File: config.mk
export PLATFORM = asap7
export DESIGN_NAME = fp_div_norm_round
export DESIGN_NICKNAME = d
export VERILOG_FILES = /design/src/rtl/fp_pkg.sv /design/src/rtl/fp_lzc.sv /design/src/rtl/fp_div_norm_round.sv
export SDC_FILE = /design/constraint.sdc
export NUM_CORES = 1
export LEC_CHECK = 0
export BUFFER_PORTS_ARGS = -buffer_cell BUFx2_ASAP7_75t_R
export CAP_MARGIN = 15
export CORE_ASPECT_RATIO = 1.75
export CORE_MARGIN = 2
export CORE_UTILIZATION = 45
export CORNER = TC
export CTS_CLUSTER_SIZE = 24
export DETAILED_ROUTE_END_ITERATION = 8
export GPL_TIMING_DRIVEN = 1
export PLACE_DENSITY = 0.66
export SKIP_LAST_GASP = 1
export SLEW_MARGIN = 20
export SYNTH_ARGS = -nofsm -noshare
export SYNTH_HDL_FRONTEND = slang
export SYNTH_SLANG_ARGS = --single-unit
File: constraint.sdc
# times in ps, capacitances in fF
create_clock -name clk -period 805 [get_ports clk]
set_clock_uncertainty 15 [all_clocks]
set_input_delay 80.5 -clock clk [delete_from_list [all_inputs] [get_ports clk]]
set_output_delay 80.5 -clock clk [all_outputs]
set_load 1 [all_outputs]
File: src/rtl/fp_pkg.sv
// rtl/fp_pkg.sv - shared types and flag indices for the FP divider back end
package fp_pkg;

    typedef enum logic [1:0] {
        RND_RNE = 2'd0,
        RND_RTZ = 2'd1,
        RND_RDN = 2'd2,
        RND_RUP = 2'd3
    } rnd_mode_e;

    localparam int FLG_OF = 2;
    localparam int FLG_UF = 1;
    localparam int FLG_NX = 0;

endpackage

File: src/rtl/fp_lzc.sv
// rtl/fp_lzc.sv - combinational leading-zero counter; all-zero input yields W
module fp_lzc #(
    parameter int W = 26
) (
    input  logic [W-1:0]             a_i,
    output logic [$clog2(W+1)-1:0]   cnt_o
);
    localparam int CW = $clog2(W + 1);

    // Scanning upward lets the highest set bit win.
    always_comb begin
        cnt_o = CW'(W);
        for (int i = 0; i < W; i++) begin
            if (a_i[i]) cnt_o = CW'(W - 1 - i);
        end
    end

endmodule

File: src/rtl/fp_div_norm_round.sv
// rtl/fp_div_norm_round.sv - two-stage normalise/round back end for the FP divider
module fp_div_norm_round
    import fp_pkg::*;
#(
    parameter int EXP_W = 8,
    parameter int MAN_W = 23,
    parameter int FTZ   = 0
) (
    input  logic                     clk,
    input  logic                     rst_n,
    input  logic                     in_valid,
    output logic                     in_ready,
    input  logic                     in_sign,
    input  logic [EXP_W+1:0]         in_exp,
    input  logic [MAN_W+2:0]         in_quot,
    input  logic                     in_sticky,
    input  logic                     in_nan,
    input  logic                     in_inf,
    input  logic                     in_zero,
    input  logic [1:0]               rnd_mode,
    output logic                     out_valid,
    input  logic                     out_ready,
    output logic [EXP_W+MAN_W:0]     out_result,
    output logic [2:0]               out_flags
);
    localparam int QW = MAN_W + 3;
    localparam int CW = $clog2(QW + 1);
    // One bit wider than the port so in_exp - lz never wraps.
    localparam int SW = EXP_W + 3;
    localparam logic [EXP_W-1:0]     EXP_ONES = '1;
    localparam logic [EXP_W-1:0]     EXP_MAXF = EXP_ONES - 1'b1;
    localparam logic [MAN_W-1:0]     QNAN_MAN = {1'b1, {(MAN_W-1){1'b0}}};
    localparam logic signed [SW-1:0] S_ZERO   = '0;
    localparam logic signed [SW-1:0] S_ONE    = SW'(1);
    localparam logic signed [SW-1:0] S_QW     = SW'(QW);
    localparam logic signed [SW-1:0] EXP_OVF  = SW'((1 << EXP_W) - 1);

    logic                 s1_valid_q, s1_sign_q, s1_sticky_q, s1_nan_q, s1_inf_q;
    logic                 s1_zero_q, s1_tiny_q, s1_flush_q;
    rnd_mode_e            s1_rnd_q;
    logic signed [SW-1:0] s1_exp_q;
    logic [QW-1:0]        s1_mant_q;
    logic                 out_valid_q;
    logic [EXP_W+MAN_W:0] out_result_q;
    logic [2:0]           out_flags_q;

    logic s2_load, s1_advance;
    assign s2_load    = !out_valid_q | out_ready;
    assign s1_advance = s1_valid_q & s2_load;
    assign in_ready   = !s1_valid_q | s1_advance;
    assign out_valid  = out_valid_q;
    assign out_result = out_result_q;
    assign out_flags  = out_flags_q;

    logic [CW-1:0] lz;
    fp_lzc #(.W(QW)) u_lzc (.a_i(in_quot), .cnt_o(lz));

    logic [QW-1:0]        norm_mant, sub_mask, s1_mant_d;
    logic signed [SW-1:0] e1, one_minus;
    logic [SW-1:0]        sh;
    logic                 tiny_d, s1_sticky_d;

    always_comb begin
        norm_mant   = in_quot << lz;
        e1          = $signed({in_exp[EXP_W+1], in_exp}) - $signed({{(SW-CW){1'b0}}, lz});
        tiny_d      = (e1 <= S_ZERO);
        one_minus   = S_ONE - e1;
        sh          = (one_minus > S_QW) ? S_QW : one_minus;
        sub_mask    = ~({QW{1'b1}} << sh);
        s1_mant_d   = norm_mant;
        s1_sticky_d = in_sticky;
        if (tiny_d) begin
            s1_mant_d   = norm_mant >> sh;
            s1_sticky_d = in_sticky | (|(norm_mant & sub_mask));
        end
    end

    always_ff @(posedge clk or negedge rst_n) begin
        if (!rst_n) begin
            s1_valid_q  <= 1'b0;
            s1_sign_q   <= 1'b0;
            s1_sticky_q <= 1'b0;
            s1_nan_q    <= 1'b0;
            s1_inf_q    <= 1'b0;
            s1_zero_q   <= 1'b0;
            s1_tiny_q   <= 1'b0;
            s1_flush_q  <= 1'b0;
            s1_rnd_q    <= RND_RNE;
            s1_exp_q    <= '0;
            s1_mant_q   <= '0;
        end else begin
            if (in_ready) s1_valid_q <= in_valid;
            if (in_valid && in_ready) begin
                s1_sign_q   <= in_sign;
                s1_sticky_q <= s1_sticky_d;
                s1_nan_q    <= in_nan;
                s1_inf_q    <= in_inf;
                s1_zero_q   <= in_zero | (in_quot == '0);
                s1_tiny_q   <= tiny_d;
                s1_flush_q  <= (FTZ != 0) && tiny_d;
                s1_rnd_q    <= rnd_mode_e'(rnd_mode);
                s1_exp_q    <= e1;
                s1_mant_q   <= s1_mant_d;
            end
        end
    end

    logic                 g, r, lsb, inc, nx, carry, to_inf;
    logic [MAN_W+1:0]     sum;
    logic signed [SW-1:0] exp_f;
    logic [MAN_W-1:0]     man_f;
    logic [EXP_W+MAN_W:0] res_d;
    logic [2:0]           flags_d;

    always_comb begin
        g   = s1_mant_q[1];
        r   = s1_mant_q[0] | s1_sticky_q;
        lsb = s1_mant_q[2];
        nx  = g | r;
        inc = 1'b0;
        case (s1_rnd_q)
            RND_RNE: inc = g & (r | lsb);
            RND_RTZ: inc = 1'b0;
            RND_RDN: inc = s1_sign_q & nx;
            default: inc = !s1_sign_q & nx;
        endcase
        to_inf = (s1_rnd_q == RND_RNE) || (s1_rnd_q == RND_RUP && !s1_sign_q)
              || (s1_rnd_q == RND_RDN && s1_sign_q);
        sum   = {1'b0, s1_mant_q[QW-1:2]} + {{(MAN_W+1){1'b0}}, inc};
        carry = sum[MAN_W+1];
        // A subnormal that rounds into the hidden bit lands on exponent 1.
        exp_f = (s1_tiny_q ? S_ZERO : s1_exp_q) + SW'(carry) + SW'(s1_tiny_q & sum[MAN_W]);
        man_f = carry ? '0 : sum[MAN_W-1:0];

        flags_d = '0;
        res_d   = {s1_sign_q, exp_f[EXP_W-1:0], man_f};
        if (s1_nan_q) begin
            res_d = {1'b0, EXP_ONES, QNAN_MAN};
        end else if (s1_inf_q) begin
            res_d = {s1_sign_q, EXP_ONES, {MAN_W{1'b0}}};
        end else if (s1_zero_q) begin
            res_d = {s1_sign_q, {(EXP_W+MAN_W){1'b0}}};
        end else if (s1_flush_q) begin
            res_d           = {s1_sign_q, {(EXP_W+MAN_W){1'b0}}};
            flags_d[FLG_UF] = 1'b1;
            flags_d[FLG_NX] = 1'b1;
        end else begin
            flags_d[FLG_NX] = nx;
            flags_d[FLG_UF] = s1_tiny_q & nx;
            if (!s1_tiny_q && exp_f >= EXP_OVF) begin
                flags_d[FLG_OF] = 1'b1;
                flags_d[FLG_NX] = 1'b1;
                res_d = to_inf ? {s1_sign_q, EXP_ONES, {MAN_W{1'b0}}}
                               : {s1_sign_q, EXP_MAXF, {MAN_W{1'b1}}};
            end
        end
    end

    always_ff @(posedge clk or negedge rst_n) begin
        if (!rst_n) begin
            out_valid_q  <= 1'b0;
            out_result_q <= '0;
            out_flags_q  <= '0;
        end else if (s2_load) begin
            out_valid_q <= s1_valid_q;
            if (s1_valid_q) begin
                out_result_q <= res_d;
                out_flags_q  <= flags_d;
            end
        end
    end

endmodule

After elaboration in Yosys (flattened, before gate mapping). Index checks and enable logic that the tools add are counted.

Memories kept: 0. Bits in registers: 82. Word-level logic and storage cells: 98. Bits in latches: 0. Bits in writable memories: 0. Memory bits (read-only): 0. Output and inout port bits: 37. Input port bits: 47.

$mul: 0. Order comparisons: 3. Bitwise operators: 15. Muxes and demuxes: 42. Reductions and logical operators: 14. Div/mod/pow operators: 0. $add $sub $neg: 5. Shift-type cells: 3. Equality and inequality tests: 3.

Operator list (number): 31-bit two-way mux (3); 5-bit two-way mux (16); 32-bit two-way mux (1); 4-bit two-way mux (8); 26-bit AND (1); 26-bit logical NOT (1); 26-bit two-way mux (1); 26-bit inverter (1); 26-bit OR reduction (1); 26-bit by 11-bit left shift with 26-bit output (first input constant) (1); 26-bit by 5-bit left shift with 26-bit output (1); 26-bit by 11-bit >> shifter with 26-bit output (1); 24-bit by 1-bit adder with 25-bit output (1); 24-bit two-way mux (1); 23-bit two-way mux (1); 11-bit by 1-bit adder with 11-bit output (2); 11-bit two-way mux (2); 11-bit by 9-bit >= comparator with 1-bit output (second input constant) (1); 11-bit by 6-bit greater-than comparator with 1-bit output (second input constant) (1); 11-bit by 1-bit less-or-equal comparator with 1-bit output (second input constant) (1); 10-bit by 6-bit subtractor with 11-bit output (1); 2-bit by 11-bit subtractor with 11-bit output (first input constant) (1); 3-bit two-way mux (3); 1-bit bitwise OR (7); other kinds (11) (27).

Longest topological paths before layout. Gate-level depths: netlist of run 1.

Depth after elaboration: 36. Depth in mapped cells: 24. Depth with buffers taken out: 20.

Modules after synthesis. A second synthesis of run 1 with hierarchy kept.

Cells, all modules: 1132. Area total of the unflattened synthesis: 135.419 um^2.

By module, submodules not included: fp_div_norm_round (times used 1, cells an instance 1073, area each 130.345 um^2, sequential area each 31.085 um^2); fp_lzc (times used 1, cells an instance 59, area each 5.074 um^2, sequential area each 0.000 um^2).

Least setup slack after synthesis of run 1. No wires, ideal clock.

Path type: input to register. Start point: input in_quot[21]. End point: register s1_mant_q[2]. Buffers on the path: 3. Setup slack: -14.0 ps. Library setup time: 8.5 ps. Arrival: 795.5 ps. Required time: 781.5 ps. Stages on the path: 22. Cells stage by stage: BUFx6f > OR4x1 > OR3x1 > AO21x2 > AO21x1 > BUFx2 > INVx1 > FAx1 > MAJx2 > MAJx2 > XOR2x2 > AND2x2 > AO31x2 > OA211x2 > BUFx3 > AOI211x1 > AND2x2 > OA211x2 > AO221x1 > OA211x2 > AO21x1 > OA211x2.

Word-level cells in the longest chain between the ends: 11. Elaborated cells between the ends (all ways): 13. Classes of those cells: add/sub: 2; order compare: 2; shift: 2; mux: 7.

Ends and longest elaborated chain: start, declared (RTL line fp_div_norm_round.sv:15) `input logic [MAN_W+2:0] in_quot,`; 5-bit two-way mux (5 in a row) (RTL line fp_lzc.sv:14) `if (a_i[i]) cnt_o = CW'(W - 1 - i);`; 10-bit by 6-bit subtractor with 11-bit output (RTL line fp_div_norm_round.sv:65) `e1 = $signed({in_exp[EXP_W+1], in_exp}) - $signed({{(SW-CW){1'b0}}, lz});`; 2-bit by 11-bit subtractor with 11-bit output (RTL line fp_div_norm_round.sv:67) `one_minus = S_ONE - e1;`; 11-bit by 6-bit greater-than comparator with 1-bit output (RTL line fp_div_norm_round.sv:68) `sh = (one_minus > S_QW) ? S_QW : one_minus;`; 11-bit two-way mux (RTL line fp_div_norm_round.sv:68); 26-bit by 11-bit >> shifter with 26-bit output (RTL line fp_div_norm_round.sv:73) `s1_mant_d = norm_mant >> sh;`; 26-bit two-way mux (*) (RTL line fp_div_norm_round.sv:72) `if (tiny_d) begin`; end signal, assigned (RTL line fp_div_norm_round.sv:103) `s1_mant_q <= s1_mant_d;`; end, declared (RTL line fp_div_norm_round.sv:42) `logic [QW-1:0] s1_mant_q;`.

Mark *: on every way between the ends. The rest lies on a longest branch, timed or not. A chain may end at the register's enable or synchronous reset.

Worst setup path after layout of run 1.
Start point: input in_quot[17]. End point: register s1_mant_q[2].

Word-level cells in the longest chain between the ends: 15. Elaborated cells between the ends (all ways): 17. Classes of those cells: add/sub: 2; order compare: 2; shift: 2; mux: 11.

Ends and longest elaborated chain (RTL line): 5-bit two-way mux (9 in a row) (fp_lzc.sv:14); 10-bit by 6-bit subtractor with 11-bit output (fp_div_norm_round.sv:65); 2-bit by 11-bit subtractor with 11-bit output (fp_div_norm_round.sv:67); 11-bit by 6-bit greater-than comparator with 1-bit output (fp_div_norm_round.sv:68); 11-bit two-way mux (fp_div_norm_round.sv:68); 26-bit by 11-bit >> shifter with 26-bit output (fp_div_norm_round.sv:73); 26-bit two-way mux (*) (fp_div_norm_round.sv:72).

Marked as above.

==> impl_results.md, run 1 <==
- Seq cells post-synth: 82
- Post-CTS sizing: 0
- Initial core utilization: 45.9%
- Area Overhead vs Synth: 9.99%
- # fillers: 1785
- Int Power: 0.297 mW
- Leakage: 120 nW
- Die width: 17.6 µm
- Pwr Density: 3110 nW/µm²
- M3 usage: 23.0%
- M2 Track Usage GR: 16.2%
- Setup CP Type: input pin to flip-flop
- CP endpoint kind: flip-flop
- Clock Sinks: 82
- Max Cap Violations: 0
- WL M4: 249 µm
- GRT Resource Usage Total: 9.37%
- Post-synth top area cell: DFFASRHQNx1
- Largest net degree at the start of global routing: 69
- DR WL/cell: 2.56 µm
- Fmax: 1340 MHz
- M3 WL post-DR: 2220 µm
- DRT Pass-1 Iters: 4
- Global route total overflow: 0
- WP data arrival: 765 ps
- Top-area cell type share of the netlist area: 21.3%
- Top_reg_cell synth: DFFASRHQNx1
- Post-cts hold buffer count: 0
- Sw Share: 40.4%
- CTS max path bufs: 2
- # IOs: 84
- DR vias: 12200
- Cts bufs inserted: 9
- Cells after synthesis: 1209
- Slew @ Worst Pin: 219 ps
- Number of port buffers: 83
- Syn Std Cell Area: 146 µm²
- Setup TNS: 0 ps
- H-tree depth: 3
- DRC Markers: 0
- Final WL: 3880 µm
- Setup Fix Bufs, Post-CTS: 0
- Ys async rst share: 100%
- ANT cells: 0
- Via density: 8.03
- First-pass GRT wire length: 5910 µm
- M2 WL: 1180 µm
- Clock Root Buffer: BUFx8
- Setup violations, final: 0
- Final HPWL DP: 3240 µm
- Worst min path class: input pin to async pin
- Comb pwr share: 51.6%
- RSZ-0062 raised after global routing: false
- Clock network fraction of total power: 20.8%
- Final #Nets: 1384
- Sequential share of power: 27.6%
- Post-synth cell types: 45
- CP max FO: 44
- Fin crit share: 92.5%
- Die Ht: 27.8 µm
- DIE AREA: 489 µm²
- Vias in the first global route: 11300
- Status: completed
- Worst Setup Start Kind: input pin
- Relative slew slack: 31.4%
- Worst-path clk slew: 17 ps
- Psw: 0.202 mW
- Core area: 317 µm²
- Syn_area_per_cell: 0.120 µm²
- RePlAce Congestion: 0.669
- # rows: 87
- GRT M4 Usage: 1.48%
- Layout Cells excl Fill: 1515
- Minimum clock period: 744 ps
- First DRT Iteration DRCs: 303
- GRT busiest layer: M3
- Final Hold Fails: 0
- Maximum vdd drop: 0.00101 V
- CP required: 825 ps
- Share of cells above drive strength 1: 34.9%
- Antenna-violating nets left: 0
- CTS tree: done
- Worst skew pair latency: 56 ps
- Max-slew violations: 0
- Total of warnings raised by yosys: 1
- Sequential share of the synthesized area: 21.3%
- Synth top area cells: DFFASRHQNx1 (21%), AO21x1 (8.4%), OA21x2 (5.0%)
- Synth top cells by count: AO21x1 (140), INVx1 (84), DFFASRHQNx1 (82)
- Placed Cells: 1499
- Top-count cell post-synth: AO21x1
## metrics by stage
step | cell area (µm²) | setup slack, ps | power, mW | hold WS [ps] | util, %
final | 160 | 60.6 | 0.499 | 13.4 | 50.5
after global routing | 160 | 47.8 | 0.515 | 12.5 | 50.5
after CTS | 160 | 75.6 | 0.499 | 11.3 | 50.5
after detailed placement | 158 | 19.8 | 0.395 | 42.0 | 49.7
after global placement | 158 | 23.0 | 0.393 | 41.9 | 49.7
after floorplan | 149 | 2.71 | 0.350 | 39.8 | -
## registers in the layout (all words and copies together), names as in the netlist
register     cells
s1_zero_q        1
s1_exp_q        11
s1_sticky_q      1
out_flags        3
s1_valid_q       1
out_valid        1
s1_inf_q         1
s1_sign_q        1
s1_rnd_q         2
s1_mant_q       26
out_result      32
s1_tiny_q        1
s1_nan_q         1
## worst max-delay path, stage by stage
cell and delay, ps:
BUFx2 22, OR4x1 41, OR3x1 36, AO21x2 29
AO21x1 26, INVx2 21, FAx1 33, MAJx2 39
MAJx2 31, XOR2x2 46, AND5x2 59, OR2x2 32
BUFx6f 31, BUFx3 47, AND3x1 30, OA21x2 22
AO31x2 24, OR2x2 18, OA21x2 25, AO21x1 23
OA211x2 27
## area by class of cell
| class | count | area [µm²] | share of cell area, % |
|---|---|---|---|
| clock buffers | 14 | 2.54 | 1.58 |
| clock inverters | 2 | 0.160 | 0.100 |
| inverters | 84 | 3.69 | 2.30 |
| multi-input cells | 949 | 104 | 64.8 |
| flip-flops and latches | 82 | 31.1 | 19.4 |
| well taps | 174 | 5.07 | 3.17 |
| tie cells | 82 | 3.59 | 2.24 |
| repair buffers | 128 | 10.3 | 6.45 |
## layout by cell type (no fill, tap or decap), types with 24 or more instances in the layout
cell         Yosys  final
AOI21x1         38     38
AO221x1         34     34
INVx1           84     83
OR4x1           35     35
OA21x2          71     71
OR2x2           40     40
XNOR2x2         27     27
AO21x1         140    140
DFFASRHQNx1     82     82
BUFx2           78     83
OR3x1           59     59
NAND2x1         63     63
OAI22x1         24     24
TIEHIx1          1     82
AND2x2          72     72
OA211x2         56     56
NOR2x1          54     54
BUFx3           13     39
AND3x1          60     60
## metal layers
metal	vias up	part of all wire, %
M7	-	0.23
M6	4	0
M4	133	6.4
M3	643	57
M1	4680	-
M2	6704	30
M5	4	5.6
## path summary, 6_finish.rpt
kind / start / end / slack [ps] / cells past startpoint
worst min-delay path: rst_n / s1_valid_q / 13 / 1
worst min register to register: out_result[4] / out_result[4] / 41 / 1
worst max-delay path: in_quot[17] / s1_mant_q[2] / 61 / 21
min in group clk: out_ready / out_valid / 22 / 2
worst max register to register: s1_mant_q[2] / out_result[12] / 76 / 17
max in group asynchronous: rst_n / out_result[13] / 624 / 2
## power groups by stage
stage	Combinational, mW	Sequential, mW	Clock (mW)
final	0.257	0.138	0.104
after global routing	0.267	0.140	0.108
after CTS	0.255	0.138	0.105
after detailed placement	0.255	0.140	0
after global placement	0.254	0.140	0
after floorplan	0.213	0.137	0
## kinds of logic (layout without fill, tap and decap cells)
family	after synthesis	in the layout	synth area share [%]
adder cells (fa/ha/maj)	4	4	0.410
buffers and inverters	177	228	7.41
flip-flops	82	82	21.3
AND/OR/NAND/NOR	440	440	28.2
AO/OA/AOI/OAI	473	473	39.1
other	1	82	0.0300
XOR/XNOR	32	32	3.52
Power figures use the tool's default switching activity.
==> inputs of run 2 (changes only) <==
--- a/config.mk
+++ b/config.mk
@@ -13,8 +13,8 @@
 export CORNER = TC
 export CTS_CLUSTER_SIZE = 24
 export DETAILED_ROUTE_END_ITERATION = 8
-export GPL_TIMING_DRIVEN = 1
-export PLACE_DENSITY = 0.66
+export GPL_TIMING_DRIVEN = 0
+export PLACE_DENSITY = 0.67
 export SKIP_LAST_GASP = 1
 export SLEW_MARGIN = 20
 export SYNTH_ARGS = -nofsm -noshare
==> impl_results.md, run 2 (synthesis results as in run 1) <==
- Core area: 317 µm²
- RSZ-0062 raised after global routing: false
- H-tree depth: 3
- Pwr Density: 3000 nW/µm²
- First-pass GRT wire length: 6250 µm
- Worst-path clk slew: 18 ps
- Commonest non-fill, non-tap cell in the layout: BUFx2
- Initial core utilization: 45.9%
- Minimum clock period: 792 ps
- DR WL/cell: 2.70 µm
- Fmax: 1260 MHz
- Leakage: 123 nW
- DR vias: 12600
- Largest net degree at the start of global routing: 37
- First DRT Iteration DRCs: 238
- Cells on worst reg2reg path: 18
- CP required: 837 ps
- Worst skew pair latency: 56 ps
- Setup violations, final: 0
- Cts bufs inserted: 9
- Cell at the slowest stage of the critical path: OR4x1
- M3 WL post-DR: 2490 µm
- Worst min path class: input pin to async pin
- DRC Markers: 0
- CP endpoint kind: flip-flop
- Final Hold Fails: 0
- Antenna-violating nets left: 0
- Area Overhead vs Synth: 12.4%
- Slew @ Worst Pin: 109 ps
- CTS tree: done
- Final WL: 4220 µm
- Maximum vdd drop: 0.00127 V
- Share of cells above drive strength 1: 37.5%
- RePlAce Congestion: 0.692
- DRT Pass-1 Iters: 5
- Global route total overflow: 0
- ANT cells: 0
- R2R Setup Slk: 45 ps
- GRT Resource Usage Total: 10.2%
- WP data arrival: 824 ps
- Die width: 17.6 µm
- DIE AREA: 489 µm²
- Worst Setup Start Kind: input pin
- Final HPWL DP: 3620 µm
- WL M4: 257 µm
- Status: completed
- Max reg flops: 32
- CP max FO: 10
- FF-to-FF Start: s1_mant_q[2]
- Top delay family on crit path: compound AO/OA/AOI/OAI gates
- Setup CP Type: input pin to flip-flop
- Post-cts hold buffer count: 0
- Vias in the first global route: 11600
- Final #Nets: 1435
- Final setup margin: 13.1 ps
- Hold WS: 15.8 ps
- Worst slack, placed: -84.0 ps
- Via density: 8.07
- Max Cap Violations: 0
- Die Ht: 27.8 µm
- Commonest non-fill, non-tap cells in the layout: BUFx2 (149), AO21x1 (139), INVx1 (83)
- Max incr delay on CP: 46 ps
- # rows: 87
- Number of port buffers: 76
- # IOs: 84
- Critical-path cell list: BUFx2 -> OR4x1 -> OR3x1 -> AO21x2 -> AO21x2 -> BUFx3 -> INVx3 -> FAx1 -> MAJx2 -> MAJx2 -> XNOR2x2 -> OR4x1 -> AND5x1 -> OA31x2 -> BUFx3 -> OAI21x1 -> BUFx6f -> NOR2x1 -> AND2x2 -> OA211x2 -> AO21x1 -> OA211x2
- Clock Root Buffer: BUFx8
- Reg2reg end: out_result[14]
- Relative slew slack: 66.1%
- CP Buf/Inv Count: 5
- Clock Sinks: 82
- CTS max path bufs: 2
- M2 WL: 1180 µm
- Fin crit share: 98.4%
- Max-slew violations: 0
==> run 2: changes by cell type in the layout (fill, tap and decap cells not counted), moves of 2 or more <==
cell	delta
BUFx10	-3
BUFx2	+66
BUFx3	-16
BUFx8	-2
INVx4	+4
==> run 2: how the worst max path moves through the flow <==
stage | startpoint | end | slack, ps | depth (start not counted)
2_1_floorplan | in_quot[21] | s1_mant_q[2] | 3 | 22
3_3_place_gp | in_quot[20] | s1_mant_q[16] | -82 | 22
3_5_place_dp | in_quot[20] | s1_mant_q[16] | -84 | 22
4_1_cts | in_quot[20] | s1_mant_q[16] | 0.7 | 22
5_1_grt | in_quot[20] | s1_mant_q[16] | 0.7 | 23
6_report | in_quot[20] | s1_mant_q[7] | 13 | 22
==> run 2: what timing repair did <==
item                                    4_1_cts  5_1_grt
setup buffers                                 6        2
pin swaps                                     3        2
endpoints found under the setup margin       17       19
gates resized for setup                       6        8
==> run 2: per-stage QoR <==
stage | utilization (%) | instance area [µm²] | power, mW | TNS (ps) | std cells
final | 51.6 | 164 | 0.491 | 0 | 1566
after global placement | 50.4 | 160 | 0.399 | -1531 | 1540
after detailed placement | 50.6 | 160 | 0.402 | -1612 | 1542
after global routing | 51.6 | 164 | 0.506 | 0 | 1566
after floorplan | - | 149 | 0.350 | 0 | 1290
after CTS | 51.5 | 163 | 0.488 | 0 | 1564
==> run 2: routing by layer <==
layer / track usage (%) / vias to the layer above / share of wire [%]
M7: 0.366 / - / 0.45
M3: 25.9 / 758 / 59
M1: - / 4781 / -
M5: 4.62 / 8 / 6.4
M4: 1.77 / 184 / 6.1
M2: 15.8 / 6895 / 28
M6: 0 / 10 / 0
==> run 2: where the power goes <==
group | total (mW) | internal (mW) | switching [mW]
combinational | 0.268 | 0.120 | 0.147
clock | 0.0868 | 0.0426 | 0.0442
sequential | 0.137 | 0.118 | 0.0185
total | 0.491 | 0.281 | 0.210
==> run 2: layout make-up <==
type | instances | area (µm²)
Multi-Input combinational cell | 949 | 104
Tap cell | 174 | 5.07
Timing Repair Buffer | 86 | 6.90
Tie cell | 82 | 3.59
Inverter | 84 | 3.70
Buffer | 93 | 7.33
Clock buffer | 10 | 1.65
Clock inverter | 6 | 0.510
Sequential cell | 82 | 31.1
Fill cell | 1783 | 153
==> run 2: worst reg2reg max path, stage delays in order, from the launching register on <==
cell         delay (ps)
DFFASRHQNx1          81
AO31x2               30
AO21x1               24
AO211x2              37
OR5x1                50
BUFx2                30
OR5x1                65
OR3x1                52
OR5x1                56
XNOR2x2              27
AO21x1               25
OR5x1                49
INVx1                10
AND5x1               40
OA21x2               31
BUFx3                34
BUFx3                42
NOR2x1               22
OAI22x1              17
==> inputs of run 3 (changes only) <==
--- a/config.mk
+++ b/config.mk
@@ -7,14 +7,13 @@
 export LEC_CHECK = 0
 export BUFFER_PORTS_ARGS = -buffer_cell BUFx2_ASAP7_75t_R
 export CAP_MARGIN = 15
-export CORE_ASPECT_RATIO = 1.75
+export CORE_ASPECT_RATIO = 0.8
 export CORE_MARGIN = 2
-export CORE_UTILIZATION = 45
+export CORE_UTILIZATION = 40
 export CORNER = TC
 export CTS_CLUSTER_SIZE = 24
 export DETAILED_ROUTE_END_ITERATION = 8
 export GPL_TIMING_DRIVEN = 0
-export PLACE_DENSITY = 0.67
 export SKIP_LAST_GASP = 1
 export SLEW_MARGIN = 20
 export SYNTH_ARGS = -nofsm -noshare
==> impl_results.md, run 3 (synthesis results as in run 1) <==
- Antenna-violating nets left: 0
- Fin crit share: 98.7%
- Final Hold Fails: 0
- # rows: 62
- DR vias: 13200
- Final setup margin: 10.1 ps
- # IOs: 84
- Number of port buffers: 76
- Commonest non-fill, non-tap cell in the layout: BUFx2
- DRT Pass-1 Iters: 7
- Sequential share of power: 27.2%
- Int Power: 0.286 mW
- Setup CP Type: input pin to flip-flop
- RePlAce Congestion: 0.629
- Maximum vdd drop: 0.00157 V
- Final #Nets: 1438
- Final HPWL DP: 3450 µm
- Leakage: 124 nW
- Core area: 356 µm²
- Setup violations, final: 0
- DRC Markers: 0
- # fillers: 1891
- Sw Share: 43.2%
- Setup TNS: 0 ps
- Largest net degree at the start of global routing: 36
- Worst slack, placed: -76.0 ps
- Status: completed
- First-pass GRT wire length: 6510 µm
- Pwr Density: 3080 nW/µm²
- Final WL: 4360 µm
- ANT cells: 0
- Fmax: 1260 MHz
- First DRT Iteration DRCs: 444
- Max-slew violations: 0
- CTS max path bufs: 2
- H-tree depth: 3
- Psw: 0.217 mW
- CTS tree: done
- Clock network fraction of total power: 19.0%
- Clock Root Buffer: BUFx8
- Initial core utilization: 40.9%
- Worst Setup Start Kind: input pin
- Minimum clock period: 795 ps
- Share of cells above drive strength 1: 37.6%
- CP endpoint kind: flip-flop
- Max reg flops: 32
- CP required: 838 ps
- WP data arrival: 827 ps
- DIE AREA: 534 µm²
- Via density: 8.72
- GRT Resource Usage Total: 9.47%
- Worst min path class: input pin to async pin
- Die Ht: 21.1 µm
- Cts bufs inserted: 9
- CP max FO: 10
- Vias in the first global route: 11300
- DR WL/cell: 2.87 µm
- Die width: 25.3 µm
- Comb pwr share: 53.7%
- Worst-path clk slew: 19 ps
- Global route total overflow: 0
- Slew @ Worst Pin: 116 ps
- Worst skew pair latency: 57 ps
- Clock Sinks: 82
- Area Overhead vs Synth: 12.0%
- Relative slew slack: 63.7%
- Commonest non-fill, non-tap cells in the layout: BUFx2 (150), AO21x1 (139), INVx1 (83)
- R2R Setup Slk: 42 ps
- Max Cap Violations: 0
-- run 3: cell types whose count changed in the layout (fill, tap and decap cells not counted) --
cell,before,now
AO22x1,5,6
AO22x2,1,0
BUFx12f,1,0
BUFx16f,1,2
BUFx2,149,150
BUFx3,23,22
BUFx4f,1,3
BUFx8,9,10
CKINVDCx6p67,0,1
INVx3,2,3
INVx4,5,1
INVx6,0,2
NOR2x1,54,53
NOR2x2,0,1
-- run 3: worst max-delay path: stages --
cell,delay (ps)
BUFx2,25
OR4x1,45
OR3x1,37
AO21x2,38
AO21x2,36
BUFx3,30
INVx3,19
FAx1,27
MAJx2,38
MAJx2,30
XOR2x2,39
AND2x2,33
AO31x2,27
OA211x2,39
BUFx3,26
AO221x1,32
BUFx2,31
BUFx2,39
AND2x2,29
AO21x1,26
OA211x2,34
AO21x1,24
OA211x2,32
-- run 3: power by group through the flow --
stage | clock, mW | sequential (mW) | combinational (mW)
CTS | 0.0973 | 0.137 | 0.266
finish | 0.0958 | 0.137 | 0.270
global placement | 0 | 0.139 | 0.263
floorplan | 0 | 0.137 | 0.213
detailed placement | 0 | 0.139 | 0.264
global route | 0.101 | 0.138 | 0.280
-- run 3: final cells by class --
class | instances | area [µm²] | area share [%]
Sequential cell | 82 | 31.1 | 19.1
Timing Repair Buffer | 89 | 7.26 | 4.45
Clock inverter | 6 | 0.816 | 0.501
Clock buffer | 10 | 1.75 | 1.07
Multi-Input combinational cell | 949 | 104 | 63.7
Buffer | 93 | 7.32 | 4.49
Inverter | 84 | 3.70 | 2.27
Tap cell | 124 | 3.62 | 2.22
Tie cell | 82 | 3.59 | 2.20
-- run 3: stage by stage --
stage / cells / hold slack [ps] / total power, mW / utilization (%) / area [µm²]
global route: 1519 / 10.1 / 0.520 / 45.8 / 163
finish: 1519 / 12.9 / 0.503 / 45.8 / 163
detailed placement: 1492 / 41.7 / 0.404 / 44.7 / 159
floorplan: 1290 / 39.8 / 0.350 / - / 149
CTS: 1514 / 12.7 / 0.500 / 45.6 / 163
global placement: 1490 / 41.7 / 0.402 / 44.5 / 158
-- run 3: timing repair --
action	4_1_cts	5_1_grt
cloned	0	1
setup buffers	6	4
setup endpoints to repair	15	23
hold buffers	0	0
pin swaps	3	2
resized for setup	6	7
hold endpoints to repair	0	0
-- run 3: worst paths after layout --
check                      depth (start not counted)              to           from
min reg2reg                                        1   out_result[4]  out_result[4]
max                                               23    s1_mant_q[2]    in_quot[20]
max in group asynchronous                          3     s1_exp_q[7]          rst_n
min                                                1  out_result[13]          rst_n
max reg2reg                                       18   out_result[2]   s1_mant_q[2]
min in group clk                                   2       out_valid      out_ready
-- run 3: layer usage --
| layer | part of all wire (%) | wire length, µm | track usage [%] | up-vias |
|---|---|---|---|---|
| M1 | - | - | - | 4787 |
| M2 | 40 | 1730 | 23.9 | 7281 |
| M3 | 44 | 1930 | 17.3 | 1062 |
| M4 | 13 | 578 | 3.03 | 115 |
| M5 | 2.8 | 123 | 1.99 | 4 |
| M6 | 0.023 | 1 | 0 | 0 |
| M7 | 0 | 0 | 0 | - |
